## src/rtl/cache_array_pkg.sv

```systemverilog
// Shared types and helpers for the cache storage arrays.
package cache_array_pkg;

  typedef enum logic {
    IDLE,
    SWEEP
  } clr_state_t;

  localparam int unsigned MAX_W = 512;
  localparam int unsigned MAX_B = MAX_W / 8;

  function automatic int unsigned byte_count(input int unsigned width);
    return width / 8;
  endfunction

  // Callers size-cast in and out; unused upper bytes are simply carried through.
  function automatic logic [MAX_W-1:0] byte_merge(input logic [MAX_W-1:0] old_w,
                                                  input logic [MAX_W-1:0] new_w,
                                                  input logic [MAX_B-1:0] mask);
    logic [MAX_W-1:0] r;
    r = old_w;
    for (int unsigned b = 0; b < MAX_B; b++) begin
      if (mask[b]) r[8*b +: 8] = new_w[8*b +: 8];
    end
    return r;
  endfunction

endpackage

```

## src/rtl/array_clear_seq.sv

```systemverilog
// Clear sequencer: sweeps every array entry once, one per cycle, after a clear pulse.
module array_clear_seq
  import cache_array_pkg::*;
#(
  parameter int unsigned S_INDEX = 4
) (
  input  logic               clk,
  input  logic               rst,
  input  logic               clear,
  output logic               busy,
  output logic               sweep_en,
  output logic [S_INDEX-1:0] sweep_idx
);

  clr_state_t         state_q, state_d;
  logic [S_INDEX-1:0] ptr_q, ptr_d;

  always_ff @(posedge clk) begin
    if (rst) begin
      state_q <= IDLE;
      ptr_q   <= '0;
    end else begin
      state_q <= state_d;
      ptr_q   <= ptr_d;
    end
  end

  always_comb begin
    state_d = state_q;
    ptr_d   = ptr_q;
    case (state_q)
      IDLE: begin
        if (clear) begin
          state_d = SWEEP;
          ptr_d   = '0;
        end
      end
      SWEEP: begin
        // ptr wraps to 0 exactly as the last entry is cleared
        ptr_d = ptr_q + 1'b1;
        if (ptr_q == '1) state_d = IDLE;
      end
      default: state_d = IDLE;
    endcase
  end

  assign busy      = (state_q == SWEEP);
  assign sweep_en  = busy;
  assign sweep_idx = ptr_q;

endmodule

```

## src/rtl/multiport_array.sv

```systemverilog
// Byte-maskable storage array with per-entry valid bits, N read ports and a sequenced clear.
module multiport_array
  import cache_array_pkg::*;
#(
  parameter int unsigned WIDTH      = 32,
  parameter int unsigned S_INDEX    = 4,
  parameter int unsigned NUM_RPORTS = 2,
  parameter int unsigned REG_READ   = 0
) (
  input  logic                          clk,
  input  logic                          rst,
  input  logic                          load,
  input  logic [S_INDEX-1:0]            windex,
  input  logic [WIDTH/8-1:0]            wmask,
  input  logic [WIDTH-1:0]              datain,
  input  logic [NUM_RPORTS*S_INDEX-1:0] rindex,
  output logic [NUM_RPORTS*WIDTH-1:0]   dataout,
  output logic [NUM_RPORTS-1:0]         rvalid,
  input  logic                          clear,
  output logic                          busy
);

  localparam int unsigned DEPTH = 2 ** S_INDEX;
  localparam int unsigned NB    = byte_count(WIDTH);

  logic [WIDTH-1:0]   mem [DEPTH];
  logic [DEPTH-1:0]   valid;
  logic               sweep_en;
  logic [S_INDEX-1:0] sweep_idx;
  logic               wr_en;
  logic [WIDTH-1:0]   merged;

  array_clear_seq #(
    .S_INDEX(S_INDEX)
  ) u_clear (
    .clk      (clk),
    .rst      (rst),
    .clear    (clear),
    .busy     (busy),
    .sweep_en (sweep_en),
    .sweep_idx(sweep_idx)
  );

  assign wr_en  = load && !busy;
  assign merged = WIDTH'(byte_merge(MAX_W'(mem[windex]), MAX_W'(datain),
                                    MAX_B'(wmask[NB-1:0])));

  // wr_en and sweep_en are mutually exclusive, so at most one entry changes per cycle
  always_ff @(posedge clk) begin
    if (rst) begin
      for (int unsigned i = 0; i < DEPTH; i++) mem[i] <= '0;
      valid <= '0;
    end else if (sweep_en) begin
      mem[sweep_idx]   <= '0;
      valid[sweep_idx] <= 1'b0;
    end else if (wr_en) begin
      mem[windex]   <= merged;
      valid[windex] <= 1'b1;
    end
  end

  for (genvar p = 0; p < NUM_RPORTS; p++) begin : g_rd
    logic [S_INDEX-1:0] ri;
    logic [WIDTH-1:0]   d;
    logic               v;

    assign ri = rindex[p*S_INDEX +: S_INDEX];

    always_comb begin
      d = mem[ri];
      v = valid[ri];
      if (sweep_en && ri == sweep_idx) begin
        d = '0;
        v = 1'b0;
      end else if (wr_en && ri == windex) begin
        d = merged;
        v = 1'b1;
      end
    end

    if (REG_READ != 0) begin : g_reg
      logic [WIDTH-1:0] d_q;
      logic             v_q;
      always_ff @(posedge clk) begin
        if (rst) begin
          d_q <= '0;
          v_q <= 1'b0;
        end else begin
          d_q <= d;
          v_q <= v;
        end
      end
      assign dataout[p*WIDTH +: WIDTH] = d_q;
      assign rvalid[p]                 = v_q;
    end else begin : g_comb
      assign dataout[p*WIDTH +: WIDTH] = d;
      assign rvalid[p]                 = v;
    end
  end

endmodule

```

## config.mk

```make
export PLATFORM = ihp-sg13g2
export DESIGN_NAME = multiport_array
export DESIGN_NICKNAME = d
export VERILOG_FILES = /design/src/rtl/cache_array_pkg.sv /design/src/rtl/array_clear_seq.sv /design/src/rtl/multiport_array.sv
export SDC_FILE = /design/constraint.sdc
export NUM_CORES = 1
export LEC_CHECK = 0
export BUFFER_PORTS_ARGS = -buffer_cell sg13g2_buf_4
export CORE_UTILIZATION = 60
export CTS_CLUSTER_DIAMETER = 40
export DETAILED_ROUTE_END_ITERATION = 6
export PLACE_DENSITY = 0.79
export SETUP_SLACK_MARGIN = 0.4
export SYNTH_ARGS = -nofsm -noshare
export SYNTH_HDL_FRONTEND = slang
export SYNTH_SLANG_ARGS = --single-unit
```

## constraint.sdc

```tcl
create_clock -name clk -period 1.85 [get_ports clk]
set_input_delay 0.185 -clock clk [delete_from_list [all_inputs] [get_ports clk]]
set_output_delay 0.185 -clock clk [all_outputs]
set_load 0.03 [all_outputs]
```

; ---- Word level (Yosys, flattened, before mapping)
; Memory sizes are Yosys's and may differ from the RTL's.
; Cells that the tools add are included.
[word_totals]
elab_cells = 74
mem_bits_rw = 512
output_inout_bits = 67
input_bits = 52
n_memories = 1
ff_bits = 21
[mem_list]
columns = name, depth, width, rd, rd_clocked_by_memory_dff, write_ports, line
row1 = mem, 16, 32, 3, 0, 16, multiport_array.sv:26  ; logic [WIDTH-1:0] mem [DEPTH];
[classes]
eq_ne = 6
muxes = 42
bitwise = 4
n_lt_le_gt_ge = 6
n_addsub = 1
n_reduce_logical = 11
[ops]
columns = cell, count
row1 = 2-to-1 mux 32 bit, 6
row2 = OR reduction 32 bit, 2
row3 = 2-to-1 mux 16 bit, 2
row4 = 2-to-1 mux 8 bit, 4
row5 = 2-to-1 mux 1 bit, 21
row6 = "less-than comparator 4 x 5 -> 1 bit, second input constant", 4
row7 = AND 16 bit, 1
row8 = == test 4 bit, 4
row9 = inverter 16 bit, 1
row10 = OR 16 bit, 1
row11 = 2-to-1 mux 4 bit, 3
row12 = binary-select mux 1 bit (select 4 bit), 2
row13 = demux 1 bit (select 4 bit), 2
row14 = ">= comparator 4 x 1 -> 1 bit, second input constant", 2
row15 = case mux 4 bit (2 select lines), 1
row16 = logical AND 1 bit, 7
row17 = "adder 4 x 1 -> 4 bit, second input constant", 1
row18 = "== test 4 bit, second input constant", 1
row19 = "!= test 2 bit, second input constant", 1
row20 = case mux 1 bit (2 select lines), 1
row21 = nonzero test 2 bit, 1
row22 = logical NOT 1 bit, 1
row23 = inverter 1 bit, 1

; ---- Longest topological paths before layout
; Gate-level depths: netlist of run 1.
[depth]
word_depth = 8
ltp_mapped = 12
mapped_depth_nobuf = 5

; ---- By module
; From an unflattened synthesis of run 1, not the netlist that was laid out.
[hier_totals]
hier_cells = 4134
area_unflattened_um2 = 74283.8
[modules_own_cells]
columns = module, seq_area_each_um2, area_each_um2, instances, cells_per_inst
row1 = multiport_array, 25866.1, 73823.0, 1, 4106
row2 = array_clear_seq, 244.9, 460.9, 1, 28

; ---- Least setup slack after synthesis of run 1
; No wires, ideal clock.
[synth_path]
path_type = reg2reg
startpoint = register u_clear.state_q (netlist: u_clear.busy)
endpoint = memory mem[14][19]
setup_ns = 0.122
setup_slack_ns = 0.293
stages_incl_launch_ff = 12
t_required_ns = 1.728
path_buffers = 6
arrival_time_ns = 1.435
synth_period_minus_slack_ns = 1.557
cell_sequence = dfrbpq_1 buf_8 nand2b_1 buf_8 o21ai_1 buf_4 a221oi_1 buf_8 and2_2 buf_8 buf_16 mux2_1
[synth_lines]
columns = element, line
row1 = "start, declared", array_clear_seq.sv:15  ; clr_state_t state_q, state_d;
row2 = "start signal, assigned", array_clear_seq.sv:23  ; state_q <= state_d;
row3 = "end, declared", multiport_array.sv:26

==> metrics.md, run 1 <==
| Metric | Value |
|---|---|
| Slowest library cell on the worst path | `a221oi_1` |
| Tap cells | `0` |
| Routed wl Metal3 | `about 100000 microns` |
| Ratio of cells with drive above 1 in the final layout | `20.22%` |
| Lkg Pwr | `2670 nW` |
| Maximum capacitance violations | `0` |
| Setup CP Type | `flip-flop to flip-flop` |
| Pin count of the biggest net entering global routing | `17` |
| Yosys cell types | `36` |
| Peak VDD IR | `10.05 mV` |
| Die area | `0.1494 sq mm` |
| Core footprint | `between 0.1 and 0.15 sq mm` |
| Final Hold Fails | `0` |
| Reg power frac | `38.4%` |
| CP top delay family | `buffers and inverters` |
| CP Data Required Time | `2.09 ns` |
| Routed vias | `~47k` |
| GRT Total Usage | `18.17%` |
| Synth top cells by count | `dfrbpq_1, nand2_1, o21ai_1, mux2_1, nand3_1` |
| Failing checks | `max-fanout violations, negative setup slack` |
| Mapped cell area | `around 0.074 sq mm` |
| Crit end category | `flip-flop` |
| Synth warn | `1` |
| Deepest clock path buffer count | `4` |
| Skew final | `0.04267 ns` |
| Pwr per Cell Area | `between 400 and 500 mW/mm^2` |
| Clock share of power | `51.7%` |
| Initial core utilization | `60.74%` |
| TritonCTS clock tree | `done` |
| WP buf/inv | `9` |
| Initial antenna violation count | `0` |
| Synth top area cells | `dfrbpq_1, mux4_1, mux2_1` |
| Post-Route WL | `283100 microns` |
| Avg WL per Cell | `approximately 51 microns` |
| Worst Hold Class | `primary input to flip-flop` |
| TritonCTS Buffers | `163` |
| Tcrit/Tclk final | `119.0%` |
| Avg Cell Area, Syn | `around 18 sq um` |
| Clock slew at reported path FFs | `0.02 ns` |
| DIE WIDTH | `approximately 390 microns` |
| Count of input and output buffers | `~120` |
| Max-slew violation count | `0` |
| CTS H-tree lvls | `5` |
| Core Rows | `92` |
| # DRC | `0` |
| Final Setup Violations | `484` |
| Synth Register Bits | `around 530` |
| Status | `finished with violations` |
| Antenna Nets Post-Route | `0` |
| Most used flip-flop cell after synthesis | `dfrbpq_1` |
| Power Total | `40.97 mW` |
| Int Power | `~33 mW` |
| Gate power share | `9.9%` |
| Switch share | `20.25%` |
| Worst skew pair latency | `0.44 ns` |
| Slew headroom | `between 80 and 90%` |
| Post-layout minimum cycle time | `2.202 ns` |
| Drt first pass iters | `5` |
| Pre-CTS setup slack | `-0.07843 ns` |
| Detail Placement HPWL | `138900 microns` |
| Top-level I/O count | `119` |
| RePlAce Congestion | `just over 0.5` |
| Most common cell in the netlist | `dfrbpq_1` |
| Filler cells | `3026` |
| 1st-iter DRT viols | `7201` |
| Synth area leader | `dfrbpq_1` |
| Root Buffer | `buf_16` |
| Wire length on Metal4 | `roughly 67000 microns` |
| First-pass GRT wire length | `313000 microns` |
| Clock net sink count | `around 530` |
| P_sw | `between 8 and 9 mW` |
| Post-synthesis sequential area ratio | `35.23%` |
| RSZ-0062 raised after global routing | `yes` |
| CP max FO | `7` |
| Worst EP arrival | `2.44 ns` |
| CP Cell Sequence | `buf_2, buf_8, buf_8, nor2b_2, nand3_1, a221oi_1, buf_1, buf_8, buf_16, buf_16, buf_16, buf_16, nand3_1, o21ai_1` |
| Max Freq | `about 0.45 GHz` |
| Worst path most repeated cell | `buf_16` |
| Pins over their fanout limit | `1` |
| Synthesized netlist cell count | `4094` |
| Uppermost layer routed | `Metal5` |
| PnR worst setup slack | `-0.3517 ns` |
| Number of global-route vias before repair | `38.11k` |
| Synth-to-Final Area Change | `35.27%` |
| Worst Max-Slew Pin Slew | `between 0.4 and 0.5 ns` |
| Final net count | `5502` |
| Share of Yosys cell area claimed by the top area cell type | `a little over a third` |
| DRT Metal2 WL | `110600 microns` |
| Gr ovfl total | `0` |
| Vias/cell | `8.546` |
| CP Launch Type | `flip-flop` |
| Worst stage delay on the critical path | `0.29 ns` |
| Die H | `386.5 microns` |
flip-flops by register name (all words and copies together) (netlist names):
name,flops
mem,512
valid,16
u_clear.busy,1
u_clear.sweep_idx,4
per-layer routing:
| layer | vias to the layer above | GRT usage [%] |
|---|---|---|
| Metal2 | 21900 | 44.54 |
| Metal3 | 7073 | 25.82 |
| Metal1 | 17830 | - |
| Metal4 | 539 | 4.023 |
| Metal5 | - | 0.4008 |
power groups by stage:
stage | clock (mW) | sequential [mW] | combinational [mW]
after CTS | 20.5 | 15.7 | 3.08
after detailed placement | 0 | 15.8 | 2.85
after global routing | 21.5 | 15.7 | 4.10
final | 21.2 | 15.7 | 4.05
after floorplan | 0 | 15.8 | 2.26
after global placement | 0 | 15.8 | 2.82
through the flow:
step	std cells	setup TNS [ns]	cell area [sq um]	util, %	hold slack, ns
floorplan	4626	0	78460	-	0.2757
global placement	5025	-0.4083	79770	65.38	0.2997
detailed placement	5025	-1.140	79770	65.38	0.2995
CTS	5357	-1.433	91910	75.32	0.07398
global route	5538	-50.88	100200	82.16	-0.07042
finish	5539	-39.55	100300	82.16	0.1170
cell type report:
cell class                 count  area, sq um  area share (%)
sequential                   533        26120           26.06
clock inverter                58        459.0          0.4579
timing repair buffer        1197        20460           20.41
antenna                        1        5.443        0.005429
inverter                      28        157.9          0.1575
multi-input combinational   2994        40590           40.49
tie                          533         3868           3.858
clock buffer                 195         8584           8.562
repair_timing:
| action | CTS | global route |
|---|---|---|
| pin swaps | 75 | 255 |
| endpoints found under the setup margin | 578 | 578 |
| hold endpoints to repair | 3 | 0 |
| hold buffers | 2 | 0 |
| resized for setup | 338 | 661 |
| setup buffers | 77 | 181 |
cell families (layout without fill, tap and decap cells):
kind of cell	Yosys count	in the layout	share of synthesized area, %
flip-flops	533	533	35.23
multiplexers	715	715	25.53
AND/OR/NAND/NOR	1400	1400	16.17
other	1	534	0.009793
buffers and inverters	566	1478	10.70
XOR/XNOR	16	16	0.3134
AO/OA/AOI/OAI	863	863	12.05
cell usage in the layout, fill, tap and decap left out, drive strengths merged, types with 32 or more instances in the layout:
cell and n:
a21o 210, a21oi 64, a22oi 132, and2 73
buf 1390, dfrbpq 533, inv 86, mux2 417
mux4 298, nand2 462, nand2b 38, nand3 314
nor2 103, nor2b 315, nor3 32, o21ai 438
tiehi 533
worst reg2reg max path: cells and delay by family, from the launching register on:
family / cells / stage delay (ns)
compound gates: 2 / 0.57
buf+inv: 9 / 0.80
flops: 1 / 0.19
simple gates: 3 / 0.46
final timing paths:
kind / slack [ns] / from / to / cells after the start
hold / removal: 0.12 / datain[23] / mem[7][23] / 4
hold reg to reg: 0.32 / valid[10] / valid[10] / 2
setup reg to reg: -0.35 / u_clear.busy / mem[10][18] / 14
setup / recovery: -0.35 / u_clear.busy / mem[10][18] / 14
(Power assumes the default switching activity.)
==> run 2: changes to the inputs <==
CTS_CLUSTER_SIZE = 7   (was default)
PLACE_DENSITY = 0.84   (was 0.79)
==> metrics.md, run 2 (synthesis gave the netlist of run 1 again) <==
| Metric | Value |
|---|---|
| Status | `finished with violations` |
| Failing checks | `max-fanout violations, negative setup slack` |
| Pwr per Cell Area | `383.5 mW/mm^2 (-6.2%)` |
| Min-Delay Path Depth | `3 (-1)` |
| DP Area | `0.08012 sq mm (+0.44%)` |
| Slew headroom | `82.98% (+0.82 points)` |
| Core Rows | `92 (unchanged)` |
| Final Setup Violations | `442 (-8.7%)` |
| Worst Max-Slew Pin Slew | `0.4267 ns (-0.02056 ns)` |
| Ratio of cells with drive above 1 in the final layout | `19.92% (-0.30 points)` |
| Final Hold Fails | `0 (unchanged)` |
| Sum Neg Setup Slack | `-28.15 ns (+11.40 ns)` |
| Tcrit/Tclk final | `112.8% (-6.3 points)` |
| # DRC | `0 (unchanged)` |
| Commonest non-fill, non-tap cells in the layout | `tiehi, dfrbpq_1, o21ai_1` |
| Number of global-route vias before repair | `38.64k (+1.4%)` |
| Drt first pass iters | `6 (+1)` |
| Max Freq | `0.4794 GHz (+5.6%)` |
| Pins over their fanout limit | `1 (unchanged)` |
| Top-level I/O count | `119 (unchanged)` |
| Core Util, Final | `79.12% (-3.0 points)` |
| TritonCTS clock tree | `done` |
| Post-Route WL | `286100 microns (+1.1%)` |
| Setup CP Type | `primary input to primary output` |
| RePlAce Congestion | `0.5213 (+1.5%)` |
| R2r startpoint | `u_clear.busy` |
| Biggest register | `mem` |
| RSZ-0062 raised after global routing | `yes` |
| DIE WIDTH | `386.5 microns (unchanged)` |
| CP Launch Type | `primary input` |
| Worst Hold Class | `primary input to flip-flop` |
| Synth-to-Final Area Change | `30.27%` |
| Most common cell after layout, fill and taps aside | `tiehi` |
| PnR worst setup slack | `-0.2359 ns (+0.1158 ns)` |
| Gr ovfl total | `0 (unchanged)` |
| Final hold slack | `0.1158 ns (-0.001199 ns)` |
| Lkg Pwr | `2805 nW (+5.1%)` |
| Worst EP arrival | `1.90 ns (-0.54 ns)` |
| Worst skew pair latency | `0.37 ns (-0.07 ns)` |
| Pin count of the biggest net entering global routing | `17 (unchanged)` |
| Design area | `0.09655 sq mm (-3.7%)` |
| Reg2reg end | `mem[12][21]` |
| Filler cells | `3248 (+7.3%)` |
| Peak VDD IR | `11.65 mV (+16%)` |
| TritonCTS Buffers | `128 (-21%)` |
| Die area | `0.1494 sq mm (unchanged)` |
| GRT Total Usage | `18.90% (+0.73 points)` |
| N_diodes | `0 (-1)` |
| Initial core utilization | `60.74% (unchanged)` |
| Vias/cell | `8.766 (+2.6%)` |
| CP Data Required Time | `1.66 ns (-0.43 ns)` |
| Post-layout minimum cycle time | `2.086 ns (-0.1158 ns)` |
| CP max FO | `8 (+1)` |
| Antenna Nets Post-Route | `0 (unchanged)` |
| Detail Placement HPWL | `140800 microns (+1.4%)` |
| CTS H-tree lvls | `4 (-1)` |
| Crit end category | `primary output` |
| Tap cells | `0 (unchanged)` |
| Root Buffer | `buf_16` |
| Deepest clock path buffer count | `3 (-1)` |
| Worst Hold End | `mem[12][16]` |
| Maximum capacitance violations | `0 (unchanged)` |
| First-pass GRT wire length | `323100 microns (+3.2%)` |
| Core footprint | `0.1220 sq mm (unchanged)` |
| Avg WL per Cell | `52.63 microns (+3.0%)` |
| Reg2reg setup slack | `-0.20 ns (+0.15 ns)` |
| Count of input and output buffers | `118 (unchanged)` |
| Final net count | `5406 (-1.7%)` |
| Reg2reg path depth | `14 (unchanged)` |
| Max-slew violation count | `0 (unchanged)` |
| Skew final | `0.01662 ns (-0.02605 ns)` |
| Pre-CTS setup slack | `-0.1943 ns (-0.1159 ns)` |
| Initial antenna violation count | `0 (unchanged)` |
| 1st-iter DRT viols | `7819 (+8.6%)` |
| Clock net sink count | `533 (unchanged)` |
| Routed vias | `47.65k (+0.67%)` |
| Clock slew at reported path FFs | `0.02 ns (about the same)` |
| Max FFs per register | `512 (unchanged)` |
| Die H | `386.5 microns (unchanged)` |
| HP Start | `rst` |
run 2: cell count changes in the layout (fill, tap and decap cells not counted), moves of 12 or more:
cell / previous run / this run
buf_1: 468 / 422
buf_16: 363 / 281
buf_2: 174 / 204
nand2_2: 117 / 105
nand2_1: 345 / 357
dfrbpq_1: 527 / 513
dfrbpq_2: 6 / 20
run 2: cell type report:
type                       instances  area (sq um)  area share (%)
clock buffer                     162          6804           7.047
multi-input combinational       2994         40590           42.05
inverter                          28         163.3          0.1691
sequential                       533         26150           27.08
clock inverter                    50         377.4          0.3909
tie                              533          3868           4.007
timing repair buffer            1136         18590           19.26
run 2: worst max-delay path: stages:
cell and delay [ns]:
buf_4 0.16, buf_8 0.14, buf_8 0.10, buf_2 0.14, mux4_1 0.17, nor2_1 0.13
nor3_1 0.12, nor4_1 0.25, buf_1 0.18, o21ai_1 0.17, buf_4 0.14
run 2: per-stage QoR:
stage,std cells,power (mW)
2_1_floorplan,4626,18.08
3_3_place_gp,5018,18.67
3_5_place_dp,5020,18.71
4_1_cts,5319,35.42
5_1_grt,5436,37.32
6_report,5436,37.02
run 2: power by group:
part | total (mW) | switching [mW] | internal (mW)
sequential | 15.7 | 0.0430 | 15.7
clock | 17.2 | 5.35 | 11.9
combinational | 4.10 | 2.11 | 1.99
run 2: how the worst max path moves through the flow:
stage	startpoint	endpoint	slack [ns]	cells past startpoint
after detailed placement	windex[0]	mem[9][31]	-0.19	11
after global routing	u_clear.busy	dataout[18]	-0.23	11
final	windex[3]	dataout[33]	-0.24	11
after global placement	windex[0]	mem[0][5]	0.02	8
after floorplan	u_clear.busy	mem[14][19]	0.37	11
after CTS	windex[0]	dataout[46]	0.03	9
run 2: per-layer routing:
layer	global-route usage, %	wire, microns	vias up
Metal4	6.158	73140	687
Metal1	-	-	17620
Metal3	25.80	100500	7347
Metal2	45.67	107200	22000
Metal5	0.4214	5205	-
run 2: what timing repair did:
action	CTS	global route
hold buffers	1	0
gates resized for setup	304	553
setup buffers	86	117
setup endpoints to repair	575	578
pin swaps	70	181
hold endpoints to repair	1	0
==> run 3: changes to the inputs <==
CORE_ASPECT_RATIO = 1.25   (was default)
clock period = 2.65 ns   (was 1.85 ns; I/O delays follow)
==> metrics.md, run 3 (synthesis gave the netlist of run 1 again) <==
| Metric | Value |
|---|---|
| P_sw | `4.454 mW (-41%)` |
| Vias/cell | `7.412 (-15%)` |
| Worst EP arrival | `1.96 ns (+0.06 ns)` |
| Commonest non-fill, non-tap cells in the layout | `buf_1, dfrbpq_1, tiehi` |
| Biggest register | `mem` |
| Setup CP Type | `primary input to primary output` |
| Gate power share | `8.2% (-2.9 points)` |
| Placed Cells | `4938 (-1.6%)` |
| Tap cells | `0 (unchanged)` |
| Die H | `427.9 microns (+11%)` |
| Reg power frac | `45.5% (+3.0 points)` |
| DIE WIDTH | `349.4 microns (-9.6%)` |
| Antenna Nets Post-Route | `0 (unchanged)` |
| Detail Placement HPWL | `138400 microns (-1.7%)` |
| CP Data Required Time | `2.38 ns (+0.72 ns)` |
| Min-Delay Path Depth | `2 (-1)` |
| Status | `finished with violations` |
| Final Setup Violations | `0 (-100%)` |
| Power Total | `24.09 mW (-35%)` |
| TritonCTS Buffers | `121 (-5.5%)` |
| Int Power | `19.63 mW (-33%)` |
| Routed vias | `38.13k (-20%)` |
| First-pass GRT wire length | `283800 microns (-12%)` |
| Worst Hold Class | `primary input to flip-flop` |
| Cts hold-fix bufs | `0 (-1)` |
| Max Freq | `0.4497 GHz` |
| Root Buffer | `buf_16` |
| Clock share of power | `46.3% (-0.2 points)` |
| Synth-to-Final Area Change | `14.43%` |
| TritonCTS clock tree | `done` |
| Die area | `0.1495 sq mm (+0.10%)` |
| Pwr per Cell Area | `284.1 mW/mm^2 (-26%)` |
| N_diodes | `0 (unchanged)` |
| Post-layout minimum cycle time | `2.224 ns` |
| Max FFs per register | `512 (unchanged)` |
| Core Rows | `103 (+12%)` |
| Worst Max-Slew Pin Slew | `0.6304 ns (+0.2036 ns)` |
| # DRC | `0 (unchanged)` |
| Pin count of the biggest net entering global routing | `17 (unchanged)` |
| Final std cells w/o fill | `5144 (-5.4%)` |
| Skew final | `0.007383 ns (-0.009233 ns)` |
| Most common cell after layout, fill and taps aside | `buf_1` |
| Final hold slack | `0.09525 ns (-0.02052 ns)` |
| Initial antenna violation count | `0 (unchanged)` |
| Lkg Pwr | `2988 nW (+6.5%)` |
| CP max FO | `6 (-2)` |
| Tcrit/Tclk final | `between 80% and 90%` |
| Top-level I/O count | `119 (unchanged)` |
| HP Start | `rst` |
| Worst skew pair latency | `0.35 ns (-0.02 ns)` |
| Slew headroom | `74.86% (-8.1 points)` |
| GRT Total Usage | `16.41% (-2.5 points)` |
| RSZ-0062 raised after global routing | `yes` |
| Ratio of cells with drive above 1 in the final layout | `9.584% (-10 points)` |
| Maximum capacitance violations | `0 (unchanged)` |
| Worst Hold End | `valid[7]` |
| Gr ovfl total | `0 (unchanged)` |
| Failing checks | `max-fanout violations` |
| Core footprint | `0.1222 sq mm (+0.16%)` |
| Reg2reg end | `mem[10][11]` |
| RePlAce Congestion | `0.5373 (+3.1%)` |
| Max-slew violation count | `0 (unchanged)` |
| Pins over their fanout limit | `1 (unchanged)` |
| Sum Neg Setup Slack | `0 ns (+28.15 ns)` |
| Crit end category | `primary output` |
| Final Hold Fails | `0 (unchanged)` |
| Filler cells | `5134 (+58%)` |
| Clock slew at reported path FFs | `0.02 ns (about the same)` |
| Number of global-route vias before repair | `35.62k (-7.8%)` |
| Final net count | `5125 (-5.2%)` |
| Post-Route WL | `194500 microns (-32%)` |
| Drt first pass iters | `5 (-1)` |
| CTS H-tree lvls | `4 (unchanged)` |
| Deepest clock path buffer count | `3 (unchanged)` |
| Reg2reg setup slack | `0.48 ns (+0.68 ns)` |
| Clock net sink count | `533 (unchanged)` |
| Switch share | `18.49% (-1.8 points)` |
| Peak VDD IR | `7.769 mV (-33%)` |
| R2r startpoint | `u_clear.busy` |
| Count of input and output buffers | `118 (unchanged)` |
| Avg WL per Cell | `37.81 microns (-28%)` |
| Initial core utilization | `60.64% (-0.099 points)` |
| CP Launch Type | `primary input` |
| 1st-iter DRT viols | `4058 (-48%)` |
| Reg2reg path depth | `12 (-2)` |
run 3: metrics by stage:
step	worst slack, ns	area, sq um	utilization [%]
floorplan	0.9472	77980	-
finish	0.4262	84810	69.39
detailed placement	0.2677	77670	63.55
CTS	0.4024	84560	69.19
global route	0.3656	84810	69.39
global placement	0.3093	77670	63.54
run 3: area by class of cell:
class                      instances  area, sq um  area share (%)
inverter                          28        156.0          0.1840
timing repair buffer             862         7718           9.101
multi-input combinational       2994        40160           47.36
sequential                       533        26110           30.79
clock inverter                    46        361.1          0.4257
tie                              533         3868           4.561
clock buffer                     148         6430           7.582
run 3: power groups by stage:
stage	combinational, mW	sequential, mW	clock, mW
after floorplan	1.55	11.0	0
after global placement	1.84	11.1	0
after detailed placement	1.87	11.1	0
after CTS	1.89	11.0	11.1
after global routing	2.06	11.0	11.4
final	1.98	11.0	11.1
run 3: worst max path at each step:
stage | startpoint | end | cells past startpoint
detailed placement | windex[0] | mem[4][31] | 12
global route | windex[0] | dataout[34] | 10
floorplan | windex[0] | dataout[56] | 11
finish | rindex[3] | dataout[0] | 10
CTS | windex[0] | dataout[62] | 9
global placement | windex[1] | dataout[2] | 10
run 3: layer usage:
layer   vias to the layer above  routed length [microns]  global-route usage (%)
Metal2                    17690                    88600                   40.87
Metal5                        -                     1531                  0.2955
Metal4                      125                    28270                   3.763
Metal3                     3282                    76090                   22.74
Metal1                    17030                        -                       -
run 3: critical path, stage by stage:
cell and delay, ns:
buf_4 0.09, buf_1 0.17, nor2b_1 0.18, buf_1 0.28
buf_1 0.29, a22oi_1 0.16, nand2_1 0.08, nand2_1 0.06
o21ai_1 0.16, buf_4 0.22
run 3: what timing repair did:
action,4_1_cts,5_1_grt
pin swaps,1,6
resized for setup,20,34
endpoints found under the setup margin,58,73
setup buffers,2,10
